==> src/rtl/instr_fetch_unit_if.sv <==
// Fetch-stage bus bundle: instruction-memory handshake plus the decoder-facing
// instruction register and redirect inputs.
//   master : the fetch unit (drives imem request and the instruction register)
//   slave  : the environment (memory + decoder/BCE)
// Signals:
//   imem_req/imem_addr      fetch request and address (= pc)
//   imem_ready              memory accepts the request this cycle
//   imem_rvalid/imem_rdata  returned instruction word
//   instr/instr_valid       instruction register and its occupancy flag
//   instr_pc/link_pc        address of instr and instr address + 4
//   dec_ready               decode consumes instr this cycle
//   jump_en/pc_mux_sel      J/Jal/Jr/Jalr redirect and its flavour
//   rs_value                register target for Jr/Jalr
//   branch_taken            branch outcome for the held instruction
//   fetch_err               misaligned-target trap flag
interface instr_fetch_unit_if;
  logic        imem_req;
  logic [31:0] imem_addr;
  logic        imem_ready;
  logic        imem_rvalid;
  logic [31:0] imem_rdata;
  logic [31:0] instr;
  logic        instr_valid;
  logic [31:0] instr_pc;
  logic [31:0] link_pc;
  logic        dec_ready;
  logic        jump_en;
  logic [1:0]  pc_mux_sel;
  logic [31:0] rs_value;
  logic        branch_taken;
  logic        fetch_err;

  modport master (
    output imem_req, imem_addr, instr, instr_valid, instr_pc, link_pc, fetch_err,
    input  imem_ready, imem_rvalid, imem_rdata, dec_ready, jump_en, pc_mux_sel,
           rs_value, branch_taken
  );

  modport slave (
    input  imem_req, imem_addr, instr, instr_valid, instr_pc, link_pc, fetch_err,
    output imem_ready, imem_rvalid, imem_rdata, dec_ready, jump_en, pc_mux_sel,
           rs_value, branch_taken
  );
endinterface

==> src/rtl/instr_fetch_unit.sv <==
// Fetch stage: owns the PC, requests one word at a time from instruction
// memory, holds it in the instruction register until decode takes it, then
// computes the next PC from the jump/branch redirect inputs.
// Ports:
//   clk_i   rising-edge clock
//   rst_i   synchronous active-high reset
//   bus     instr_fetch_unit_if.master (memory handshake + decoder side)
// Parameter:
//   RESET_PC  PC loaded on reset, first fetch address
// Optional feature (macro IFU_ALIGN_CHECK_EN):
//   defined   : a misaligned next PC at handoff traps into S_ERR with a sticky
//               fetch_err; fetching stops until reset
//   undefined : next PC low bits are forced to 00 and fetch_err is tied 0
//
// state  | meaning
// S_REQ  | imem_req high with imem_addr = pc, waiting for imem_ready
// S_WAIT | request granted, waiting for imem_rvalid
// S_HOLD | instr valid, waiting for decode to consume it
// S_ERR  | misaligned target trapped (only with IFU_ALIGN_CHECK_EN)
module instr_fetch_unit #(
  parameter logic [31:0] RESET_PC = 32'h0000_0000
) (
  input  logic               clk_i,
  input  logic               rst_i,
  instr_fetch_unit_if.master bus
);

`ifdef IFU_ALIGN_CHECK_EN
  typedef enum logic [1:0] {S_REQ, S_WAIT, S_HOLD, S_ERR} state_e;
`else
  typedef enum logic [1:0] {S_REQ, S_WAIT, S_HOLD} state_e;
`endif

  state_e      state_q;
  logic [31:0] pc_q;
  logic [31:0] instr_q;
  logic [31:0] instr_pc_q;
  logic        instr_valid_q;
  logic        imem_req_q;
  logic        fetch_err_q;

  logic [31:0] link_pc;
  logic [31:0] br_off;
  logic [31:0] next_pc_d;

  // Jal/Jalr differ from J/Jr only in the GPR write, which decode handles
  logic        unused_sel0;
  assign unused_sel0 = bus.pc_mux_sel[0];

  assign link_pc = instr_pc_q + 32'd4;
  assign br_off  = {{14{instr_q[15]}}, instr_q[15:0], 2'b00};

  always_comb begin
    next_pc_d = link_pc;
    if (bus.jump_en) begin
      next_pc_d = bus.pc_mux_sel[1] ? bus.rs_value
                                    : {link_pc[31:28], instr_q[25:0], 2'b00};
    end else if (bus.branch_taken) begin
      next_pc_d = link_pc + br_off;
    end
  end

`ifndef IFU_ALIGN_CHECK_EN
  logic [1:0] unused_pc_lsb;
  assign unused_pc_lsb = next_pc_d[1:0];
`endif

  always_ff @(posedge clk_i) begin
    if (rst_i) begin
      state_q       <= S_REQ;
      pc_q          <= RESET_PC;
      instr_q       <= 32'd0;
      instr_pc_q    <= 32'd0;
      instr_valid_q <= 1'b0;
      imem_req_q    <= 1'b1;
      fetch_err_q   <= 1'b0;
    end else begin
      case (state_q)
        S_REQ: begin
          if (bus.imem_ready) begin
            state_q    <= S_WAIT;
            imem_req_q <= 1'b0;
          end
        end
        S_WAIT: begin
          if (bus.imem_rvalid) begin
            instr_q       <= bus.imem_rdata;
            instr_pc_q    <= pc_q;
            instr_valid_q <= 1'b1;
            state_q       <= S_HOLD;
          end
        end
        S_HOLD: begin
          // instr_valid is always set here, so dec_ready alone marks the handoff
          if (bus.dec_ready) begin
            instr_valid_q <= 1'b0;
`ifdef IFU_ALIGN_CHECK_EN
            if (next_pc_d[1:0] != 2'b00) begin
              state_q     <= S_ERR;
              fetch_err_q <= 1'b1;
            end else begin
              pc_q       <= next_pc_d;
              state_q    <= S_REQ;
              imem_req_q <= 1'b1;
            end
`else
            pc_q       <= {next_pc_d[31:2], 2'b00};
            state_q    <= S_REQ;
            imem_req_q <= 1'b1;
`endif
          end
        end
`ifdef IFU_ALIGN_CHECK_EN
        S_ERR: state_q <= S_ERR;
`endif
        default: state_q <= S_REQ;
      endcase
    end
  end

  assign bus.imem_req    = imem_req_q;
  assign bus.imem_addr   = pc_q;
  assign bus.instr       = instr_q;
  assign bus.instr_valid = instr_valid_q;
  assign bus.instr_pc    = instr_pc_q;
  assign bus.link_pc     = link_pc;
`ifdef IFU_ALIGN_CHECK_EN
  assign bus.fetch_err   = fetch_err_q;
`else
  assign bus.fetch_err   = 1'b0;
  logic unused_err;
  assign unused_err = fetch_err_q;
`endif

endmodule
==> src/flat_wrapper.sv <==
// flat-port wrapper written by rule: the top's interface ports become plain ports
module instr_fetch_unit_flat 
#(
  parameter logic [31:0] RESET_PC = 32'h0000_0000
)
  (clk_i, rst_i, bus_imem_req, bus_imem_addr, bus_instr, bus_instr_valid, bus_instr_pc, bus_link_pc, bus_fetch_err, bus_imem_ready, bus_imem_rvalid, bus_imem_rdata, bus_dec_ready, bus_jump_en, bus_pc_mux_sel, bus_rs_value, bus_branch_taken);
  instr_fetch_unit_if bus_i ();
  input  logic clk_i;
  input  logic rst_i;
  output wire logic [$bits(bus_i.imem_req)-1:0] bus_imem_req;
  output wire logic [$bits(bus_i.imem_addr)-1:0] bus_imem_addr;
  output wire logic [$bits(bus_i.instr)-1:0] bus_instr;
  output wire logic [$bits(bus_i.instr_valid)-1:0] bus_instr_valid;
  output wire logic [$bits(bus_i.instr_pc)-1:0] bus_instr_pc;
  output wire logic [$bits(bus_i.link_pc)-1:0] bus_link_pc;
  output wire logic [$bits(bus_i.fetch_err)-1:0] bus_fetch_err;
  input wire logic [$bits(bus_i.imem_ready)-1:0] bus_imem_ready;
  input wire logic [$bits(bus_i.imem_rvalid)-1:0] bus_imem_rvalid;
  input wire logic [$bits(bus_i.imem_rdata)-1:0] bus_imem_rdata;
  input wire logic [$bits(bus_i.dec_ready)-1:0] bus_dec_ready;
  input wire logic [$bits(bus_i.jump_en)-1:0] bus_jump_en;
  input wire logic [$bits(bus_i.pc_mux_sel)-1:0] bus_pc_mux_sel;
  input wire logic [$bits(bus_i.rs_value)-1:0] bus_rs_value;
  input wire logic [$bits(bus_i.branch_taken)-1:0] bus_branch_taken;
  assign bus_imem_req = bus_i.imem_req;
  assign bus_imem_addr = bus_i.imem_addr;
  assign bus_instr = bus_i.instr;
  assign bus_instr_valid = bus_i.instr_valid;
  assign bus_instr_pc = bus_i.instr_pc;
  assign bus_link_pc = bus_i.link_pc;
  assign bus_fetch_err = bus_i.fetch_err;
  assign bus_i.imem_ready = bus_imem_ready;
  assign bus_i.imem_rvalid = bus_imem_rvalid;
  assign bus_i.imem_rdata = bus_imem_rdata;
  assign bus_i.dec_ready = bus_dec_ready;
  assign bus_i.jump_en = bus_jump_en;
  assign bus_i.pc_mux_sel = bus_pc_mux_sel;
  assign bus_i.rs_value = bus_rs_value;
  assign bus_i.branch_taken = bus_branch_taken;
  instr_fetch_unit #(.RESET_PC(RESET_PC)) u_core (.clk_i(clk_i), .rst_i(rst_i), .bus(bus_i));
endmodule
==> config.mk <==
export PLATFORM = ihp-sg13g2
export DESIGN_NAME = instr_fetch_unit_flat
export DESIGN_NICKNAME = d
export VERILOG_FILES = /design/src/rtl/instr_fetch_unit_if.sv /design/src/rtl/instr_fetch_unit.sv /design/src/flat_wrapper.sv
export SDC_FILE = /design/constraint.sdc
export NUM_CORES = 1
export LEC_CHECK = 0
export BUFFER_PORTS_ARGS = -buffer_cell sg13g2_buf_4
export CORE_MARGIN = 24
export CORE_UTILIZATION = 55
export CTS_CLUSTER_SIZE = 5
export DETAILED_ROUTE_END_ITERATION = 10
export GPL_TIMING_DRIVEN = 0
export PLACE_DENSITY = 0.82
export SETUP_SLACK_MARGIN = 0.3
export SLEW_MARGIN = 5
export SYNTH_ARGS = -nofsm -noshare
export SYNTH_HDL_FRONTEND = slang
export SYNTH_SLANG_ARGS = --single-unit
==> constraint.sdc <==
create_clock -name clk_i -period 2.33 [get_ports clk_i]
set_input_delay 0.233 -clock clk_i [delete_from_list [all_inputs] [get_ports clk_i]]
set_output_delay 0.233 -clock clk_i [all_outputs]
set_load 0.02 [all_outputs]
==> results of run 1 <==
## cells by family after synthesis
group                     after synthesis  share of synthesized area [%]
AOI/OAI and AO/OA                     244                          17.70
DFF                                    96                          34.88
other                                   2                         0.1077
and+or+nand+nor                       458                          29.53
muxes                                  20                          2.692
xor gates and xnor gates               54                          5.814
buffers and inverters                 151                          9.272
## power groups by stage
stage          Combinational [W]  Clock, W  Sequential, W
5_1_grt                 0.000459   0.00172        0.00230
3_3_place_gp            0.000373         0        0.00231
4_1_cts                 0.000409   0.00166        0.00229
6_report                0.000432   0.00166        0.00229
2_1_floorplan           0.000186         0        0.00233
3_5_place_dp            0.000402         0        0.00231
## per-layer routing
metal   vias up  routed length, µm
Metal1     4433                  -
Metal2     4423              21810
Metal5        -                204
Metal4       27               5706
Metal3      786              20820
## how the worst min path moves through the flow
stage          cells past startpoint                                  start  slack, ns                                    end
3_3_place_gp                       2  u_core.bus.imem_addr[11]$_SDFFE_PP0P_       0.29  u_core.bus.imem_addr[11]$_SDFFE_PP0P_
2_1_floorplan                      1         u_core.state_q[1]$_SDFFE_PP0P_       0.27         u_core.state_q[0]$_SDFFE_PP0P_
5_1_grt                            3                      bus_imem_rdata[3]       0.08       u_core.bus.instr[3]$_SDFFE_PP0P_
3_5_place_dp                       2      u_core.bus.instr[27]$_SDFFE_PP0P_       0.30      u_core.bus.instr[27]$_SDFFE_PP0P_
6_report                           3                      bus_imem_rdata[9]        0.1       u_core.bus.instr[9]$_SDFFE_PP0P_
4_1_cts                            3                     bus_imem_rdata[27]       0.07      u_core.bus.instr[27]$_SDFFE_PP0P_
## worst max-delay path, cell delays in order, from the launching register on
cell	delay, ns
dfrbpq_2	0.19
buf_8	0.08
buf_16	0.06
nand4_1	0.26
buf_2	0.18
buf_8	0.09
nor3_2	0.14
buf_1	0.13
xnor2_1	0.10
o21ai_1	0.23
a21oi_2	0.10
a221oi_1	0.19
buf_4	0.15
buf_8	0.08
buf_1	0.10
and3_1	0.16
o21ai_1	0.08
xor2_1	0.14
a221oi_1	0.18
## registers in the layout, indices dropped and copies added, names as in the netlist
register / count
u_core.bus.instr_valid: 1
u_core.bus.instr: 32
u_core.bus.imem_req: 1
u_core.state_q: 2
u_core.bus.instr_pc: 30
u_core.bus.imem_addr: 30
## stage by stage
stage / TNS (ns) / utilization [%] / instances
after floorplan: 0 / - / 1126
after global placement: -1.849 / 71.79 / 1315
after detailed placement: -12.62 / 73.70 / 1377
after CTS: -2.302 / 81.99 / 1481
after global routing: -7.914 / 84.81 / 1519
final: -5.589 / 84.81 / 1519
## synthesized netlist by cell type, types with 2 or more instances
cell type / number / area, µm²
nand2_1: 197 / 1430
a21oi_1: 118 / 1070
dfrbpq_1: 96 / 4703
buf_1: 81 / 587.9
o21ai_1: 78 / 707.6
nor2_1: 61 / 442.7
xnor2_1: 42 / 609.6
inv_1: 37 / 201.4
nand3_1: 32 / 290.3
nor3_1: 28 / 254.0
a221oi_1: 20 / 290.3
a22oi_1: 20 / 217.0
and2_1: 20 / 181.4
mux2_1: 20 / 362.9
buf_2: 19 / 172.4
nand2b_1: 16 / 145.2
nor4_1: 14 / 152.4
nor2b_1: 13 / 117.9
and3_1: 12 / 152.4
and4_1: 12 / 174.2
xor2_1: 12 / 174.2
or2_1: 11 / 99.79
nand4_1: 10 / 108.9
or3_1: 9 / 114.3
a21o_1: 8 / 101.6
or4_1: 8 / 116.1
buf_4: 7 / 101.6
nand3b_1: 7 / 88.91
buf_8: 6 / 141.5
and3_2: 2 / 25.40
nor2_2: 2 / 21.77
nor3_2: 2 / 32.66
## repair_timing
item / CTS / global route
pin swaps: 57 / 51
setup buffers: 72 / 38
gates resized for setup: 93 / 58
endpoints found under the setup margin: 48 / 45
## cell type report
| type | count | area [µm²] | area share [%] |
|---|---|---|---|
| tie | 103 | 747.5 | 3.725 |
| buffer | 114 | 1118 | 5.570 |
| clock buffer | 32 | 858.2 | 4.277 |
| sequential | 96 | 4717 | 23.51 |
| multi-input combinational | 776 | 7782 | 38.78 |
| inverter | 37 | 239.5 | 1.194 |
| timing repair buffer | 361 | 4603 | 22.94 |
==> summary.txt, run 1 <==
CP required = 2.48 ns
R2R depth = 18
Site row count = 40
Arr. time, crit path = 2.95 ns
Leak = 407.6 nW
Gr busiest metal = Metal2
Clock buffer count from CTS = 17
Sequential share of power = 52.3%
Worst VDD drop = 0.01471 V
Kind of critical path = flip-flop to flip-flop
Pwr/cell area = 218.6 mW/mm²
Int Power = 0.003550 W
Clk buf depth = 2
CTS Sinks = 96
RSZ-0062 raised after global routing = true
1st-iter DRT viols = 884
Detailed-placement wirelength estimate = 35540 µm
ANT nets after route = 0
Status = finished with violations
Placed cell area = 0.01744 mm²
NetSw = 0.0008366 W
Slew headroom = 75.53%
Commonest cells after routing, fill and taps aside = 217 x buf_1, 190 x nand2_1, 188 x buf_4
CTS tree = built
Worst r2r dst = u_core.bus.imem_addr[21]$_SDFFE_PP0P_
Die width = 204.6 µm
Share of layout cells above drive strength 1 = 23.57%
IO Count = 204
GR Util Metal2 = 34.58%
Metal3 Track Usage GR = 22.79%
H-Tree Depth = 4
Remaining DRCs = 0
Max-fanout violation count = 1
Detailed Routing Iterations Pass 1 = 5
First-pass GRT wire length = 67490 µm
NumNets Final = 1579
Worst-path clk slew = 0.03 ns
Layout area overhead = 48.82%
Number of global-route vias before repair = 8854
Initial Utilization = 56.99%
Final total power = 0.004387 W
Failing checks = fanout limit, setup timing
Well-Tap Cells = 0
Worst Setup Start Kind = flip-flop
Place WS = -0.7809 ns
Final WS setup = -0.4704 ns
Fillers = 895
R2r setup slk = -0.47 ns
Fmax = 357.1 MHz
# diodes = 0
Worst Max-Slew Pin Slew = 0.6135 ns
Fin crit share = 120.2%
Buffers on Ports = 189
Hold buffer count at cts = 0
Synth Flop Type = dfrbpq_1
Post-DR wirelength/cell = 31.96 µm
Critical path peak fanout = 5
Clock share of power = 37.9%
Hold Slack = 0.09906 ns
Total core area = 0.02366 mm²
Switching Fraction = 19.07%
Sequential area share after synthesis = 34.88%
Worst Setup End Kind = flip-flop
Vias per cell = 6.365
Worst Hold Class = input pin to flip-flop
Syn avg cell area = 13.15 µm²
Synth Warn # = 1
Setup crit end = u_core.bus.imem_addr[21]$_SDFFE_PP0P_
Synth unique cells = 37
Slew Limit Fails = 0
Critical path launch point = u_core.bus.instr_pc[4]$_SDFFE_PP0P_
R2R Path Start = u_core.bus.instr_pc[4]$_SDFFE_PP0P_
Worst Skew = 0.003301 ns
Root buffer cell = buf_8
Synth Cell Area = 0.01348 mm²
Metal4 Use GR = 2.052%
Total track usage = 14.48%
Pin count of the biggest net entering global routing = 17
Final Critical Period = 2.800 ns
Initial antenna violation count = 0
Final Cell Area = 0.02007 mm²
Final Hold Vio Count = 0
Gate power share = 9.8%
GR Overflow Total = 0
Most common cell after layout, fill and taps aside = buf_1
Final Setup Violations = 20
Worst-Skew Late Latency = 0.30 ns
Die Y = 204.6 µm
Final wirelength = 48540 µm
Vias = 9669
Post-synthesis cell count = 1025
Number of synthesized register bits = 96
Die ar. = 0.04185 mm²
Final RePlAce weighted congestion = 0.5694
Number of max-cap violations = 0
No activity file was read; power rests on OpenSTA's default activity.
==> inputs of run 2 (changes only) <==
CORE_UTILIZATION = 35   (was 55)
PLACE_DENSITY = default   (was 0.82)
==> summary.txt, run 2 (same netlist as run 1, synthesis figures left out) <==
Worst Setup End Kind = flip-flop
Final wirelength = 49110 µm
ANT nets after route = 0
Worst Hold Class = input pin to flip-flop
Die Y = 244.3 µm
CTS tree = built
Max-fanout violation count = 1
Buffers on Ports = 189
Share of layout cells above drive strength 1 = 23.51%
1st-iter DRT viols = 726
Most common cell after layout, fill and taps aside = buf_1
Fin crit share = 111.9%
Layout area overhead = 48.28%
R2R depth = 20
Final Critical Period = 2.608 ns
Die width = 244.3 µm
# diodes = 0
CTS Sinks = 96
Hold Slack = 0.08078 ns
Well-Tap Cells = 0
Post-DR wirelength/cell = 32.24 µm
Clk buf depth = 2
Detailed-placement wirelength estimate = 39180 µm
Worst VDD drop = 0.01052 V
Worst r2r dst = u_core.bus.imem_addr[24]$_SDFFE_PP0P_
IO Count = 204
Die ar. = 0.05967 mm²
Detailed Routing Iterations Pass 1 = 5
Final RePlAce weighted congestion = 0.5320
Initial Utilization = 35.71%
Arr. time, crit path = 2.80 ns
Initial antenna violation count = 0
Fmax = 383.4 MHz
Clock buffer count from CTS = 17
Total track usage = 10.68%
Final Setup Violations = 19
Slew headroom = 77.03%
Remaining DRCs = 0
Pwr/cell area = 219.7 mW/mm²
Worst Skew = 0.02061 ns
Worst-Skew Late Latency = 0.32 ns
Number of max-cap violations = 0
GR Overflow Total = 0
CP required = 2.52 ns
Worst-path clk slew = 0.03 ns
Total Negative Setup Slacks = -3.757 ns
Worst Max-Slew Pin Slew = 0.5759 ns
H-Tree Depth = 4
First-pass GRT wire length = 69040 µm
Worst Setup Start Kind = flip-flop
Critical path launch point = u_core.bus.instr_pc[4]$_SDFFE_PP0P_
Top Layer Used = Metal5
Final Hold Vio Count = 0
Vias = 9202
Commonest cells after routing, fill and taps aside = 220 x buf_1, 188 x nand2_1, 187 x buf_4
Metal2 WL = 23710 µm
Final WS setup = -0.2783 ns
Kind of critical path = flip-flop to flip-flop
Setup crit end = u_core.bus.imem_addr[24]$_SDFFE_PP0P_
Largest register FFs = 32
Critical path peak fanout = 8
WL Metal4 = 3359 µm
RSZ-0062 raised after global routing = true
NumNets Final = 1583
Slew Limit Fails = 0
Root buffer cell = buf_8
Number of global-route vias before repair = 8642
Metal3 WL = 21920 µm
R2R Path Start = u_core.bus.instr_pc[4]$_SDFFE_PP0P_
Total core area = 0.03775 mm²
Site row count = 51
Vias per cell = 6.042
Failing checks = fanout limit, setup timing
Status = finished with violations
R2r setup slk = -0.28 ns
Leak = 1243 nW
Pin count of the biggest net entering global routing = 17
-- run 2: cell types whose count changed in the layout (fill, tap and decap cells not counted), sizes merged --
cell  previous run  this run
buf            507       511
-- run 2: metal layers --
metal,global-route usage [%],up-vias
Metal1,-,4446
Metal3,17.41,481
Metal2,25.60,4265
Metal4,0.6246,10
Metal5,0,-
-- run 2: how the worst min path moves through the flow --
stage                                            startpoint                                end  slack [ns]  cells after the start
final                                     bus_imem_rdata[3]   u_core.bus.instr[3]$_SDFFE_PP0P_        0.08                      3
after global routing                      bus_imem_rdata[3]   u_core.bus.instr[3]$_SDFFE_PP0P_        0.01                      3
after CTS                                bus_imem_rdata[27]  u_core.bus.instr[27]$_SDFFE_PP0P_        0.07                      3
after detailed placement  u_core.bus.instr[26]$_SDFFE_PP0P_  u_core.bus.instr[26]$_SDFFE_PP0P_        0.30                      2
after global placement    u_core.bus.instr[30]$_SDFFE_PP0P_  u_core.bus.instr[30]$_SDFFE_PP0P_        0.29                      2
after floorplan              u_core.state_q[1]$_SDFFE_PP0P_     u_core.state_q[0]$_SDFFE_PP0P_        0.27                      1
-- run 2: critical path: stages (launching register included) --
cell	delay, ns
dfrbpq_2	0.19
buf_8	0.08
buf_16	0.06
nand4_1	0.25
buf_2	0.17
buf_8	0.09
buf_16	0.08
nor2_2	0.09
buf_2	0.11
o21ai_1	0.06
o21ai_1	0.10
a221oi_1	0.10
buf_2	0.12
a221oi_1	0.16
buf_4	0.14
buf_8	0.07
buf_2	0.08
and2_2	0.12
mux2_1	0.16
or3_1	0.13
a21o_1	0.12
-- run 2: per-stage QoR --
stage / power, W / std cells / utilization (%) / area, µm² / setup slack (ns)
2_1_floorplan: 0.002513 / 1126 / - / 14240 / 0.1179
3_3_place_gp: 0.002701 / 1315 / 44.99 / 16990 / -0.2714
3_5_place_dp: 0.002734 / 1377 / 46.18 / 17440 / -0.7883
4_1_cts: 0.004409 / 1492 / 51.73 / 19530 / -0.1359
5_1_grt: 0.004529 / 1523 / 52.96 / 19990 / -0.4193
6_report: 0.004392 / 1523 / 52.96 / 19990 / -0.2783
-- run 2: power breakdown --
part	switching, W	internal (W)
registers	0.0000183	0.00228
clock network	0.000561	0.00110
logic	0.000259	0.000175
-- run 2: what timing repair did --
| action | 4_1_cts | 5_1_grt |
|---|---|---|
| gates resized for setup | 101 | 49 |
| setup endpoints to repair | 48 | 46 |
| setup buffers | 83 | 31 |
| pin swaps | 73 | 43 |
| hold buffers | 0 | 0 |
-- run 2: final cells by class --
class	instances	area (µm²)
Fill cell	2224	17760
Multi-Input combinational cell	776	7755
Sequential cell	96	4717
Timing Repair Buffer	365	4554
Buffer	114	1119
Clock buffer	32	858.2
Tie cell	103	747.5
Inverter	37	241.3
==> inputs of run 3 (changes only) <==
CELL_PAD_IN_SITES_DETAIL_PLACEMENT = 0   (was default)
CELL_PAD_IN_SITES_GLOBAL_PLACEMENT = 1   (was default)
PLACE_DENSITY_LB_ADDON = 0.1   (was default)
==> summary.txt, run 3 (same netlist as run 1, synthesis figures left out) <==
Crit path top cell by count = buf_8
ANT nets after route = 0
CTS Sinks = 96
Max-fanout violation count = 1
Worst Setup Start Kind = flip-flop
Final total power = 0.004384 W
Leak = 1235 nW
Worst path depth = 20
Well-Tap Cells = 0
Total track usage = 10.88%
Crit-path slowest cell = nand4_1
Final wirelength = 50030 µm
Remaining DRCs = 0
Hold_sp = bus_imem_rdata[13]
Pin count of the biggest net entering global routing = 17
Slew headroom = 72.87%
R2R depth = 20
GR Overflow Total = 0
Gate power share = 9.8%
Largest register FFs = 32
Slew Limit Fails = 0
CP required = 2.48 ns
Initial antenna violation count = 0
Worst VDD drop = 0.008210 V
Failing checks = fanout limit, setup timing
Family with the most delay on the worst path = buffers and inverters
Fmax = 382.2 MHz
Die Y = 244.3 µm
Final Setup Violations = 22
Arr. time, crit path = 2.76 ns
Largest stage delay on the critical path = 0.22 ns
Worst Hold Class = input pin to flip-flop
Final WS setup = -0.2863 ns
Kind of critical path = flip-flop to flip-flop
Most common cell after layout, fill and taps aside = buf_1
Pwr/cell area = 218.3 mW/mm²
Buffers on Ports = 189
NumNets Final = 1585
Final RePlAce weighted congestion = 0.5417
Initial Utilization = 35.71%
Number of global-route vias before repair = 8811
1st-iter DRT viols = 488
Total Negative Setup Slacks = -3.454 ns
Final Hold Vio Count = 0
R2R Path Start = u_core.bus.instr_pc[3]$_SDFFE_PP0P_
Total core area = 0.03775 mm²
# diodes = 0
Layout area overhead = 48.96%
Worst Max-Slew Pin Slew = 0.6801 ns
Hold Slack = 0.09851 ns
H-Tree Depth = 4
Hold path depth = 3
Worst-path clk slew = 0.03 ns
IO Count = 204
First-pass GRT wire length = 70310 µm
Vias = 8855
RSZ-0062 raised after global routing = true
Number of max-cap violations = 0
Die ar. = 0.05967 mm²
Sequential share of power = 52.3%
Worst-Skew Late Latency = 0.30 ns
Hold buffer count at cts = 0
Detailed-placement wirelength estimate = 39700 µm
Clock buffer count from CTS = 17
Site row count = 51
Critical path launch point = u_core.bus.instr_pc[3]$_SDFFE_PP0P_
Critical path peak fanout = 8
Commonest cells after routing, fill and taps aside = 223 x buf_1, 189 x nand2_1, 187 x buf_4
Crit-path cells = buf_8, buf_16, nand4_1, buf_2, buf_8, buf_16, buf_1, nor4_2, or3_1, nor3_2, a221oi_1, buf_8, a22oi_1, buf_2, buf_8, buf_16, nor3_1, o21ai_1, xor2_1, a221oi_1
Share of layout cells above drive strength 1 = 23.24%
Clk buf depth = 2
CTS tree = built
Buffers & Inverters on Critical Path = 10
NetSw = 0.0008428 W
Die width = 244.3 µm
Worst Skew = 0.004919 ns
Int Power = 0.003540 W
Post-DR wirelength/cell = 32.85 µm
Vias per cell = 5.814
Clock share of power = 37.9%
Root buffer cell = buf_8
Status = finished with violations
Detailed Routing Iterations Pass 1 = 5
Worst Setup End Kind = flip-flop
Switching Fraction = 19.22%
Final Critical Period = 2.616 ns
Fin crit share = 112.3%
run 3: metrics by stage:
step / utilization (%) / area [µm²] / worst slack [ns] / cells
floorplan: - / 14240 / 0.1179 / 1126
global placement: 44.99 / 16990 / -0.3362 / 1315
detailed placement: 46.18 / 17440 / -0.8938 / 1377
CTS: 51.45 / 19430 / -0.2396 / 1483
global route: 53.20 / 20080 / -0.4783 / 1523
finish: 53.20 / 20080 / -0.2863 / 1523
run 3: worst min-delay path, stage by stage:
cell     delay (ns)
buf_4          0.06
nand2_1        0.03
a21oi_1        0.05
run 3: power by group through the flow:
stage | registers [W] | clock network (W) | logic (W)
floorplan | 0.00233 | 0 | 0.000186
global placement | 0.00231 | 0 | 0.000393
detailed placement | 0.00232 | 0 | 0.000420
CTS | 0.00229 | 0.00169 | 0.000425
global route | 0.00230 | 0.00176 | 0.000471
finish | 0.00229 | 0.00166 | 0.000431
run 3: timing repair:
item                                    4_1_cts  5_1_grt
gates resized for setup                      91       53
cloned                                        0        0
setup buffers                                76       40
endpoints found under the setup margin       49       46
pin swaps                                    48       53
run 3: cell type report:
type	instances	area, µm²
inverters	37	244.9
tie cells	103	747.5
repair buffers	367	4665
plain buffers	114	1127
fillers	2272	17670
multi-input cells	776	7738
flip-flops and latches	96	4717
clock buffers	30	843.7
run 3: path summary, 6_finish.rpt:
path / end / slack (ns)
setup / recovery: u_core.bus.imem_addr[28]$_SDFFE_PP0P_ / -0.29
hold reg to reg: u_core.bus.instr[27]$_SDFFE_PP0P_ / 0.31
hold / removal: u_core.bus.instr[13]$_SDFFE_PP0P_ / 0.1
setup reg to reg: u_core.bus.imem_addr[28]$_SDFFE_PP0P_ / -0.29
run 3: layer usage:
| layer | up-vias | wire length, µm | global-route usage, % |
|---|---|---|---|
| Metal5 | - | 31 | 0 |
| Metal4 | 2 | 2437 | 0.4262 |
| Metal3 | 312 | 23310 | 18.42 |
| Metal2 | 4106 | 24250 | 25.40 |
| Metal1 | 4435 | - | - |
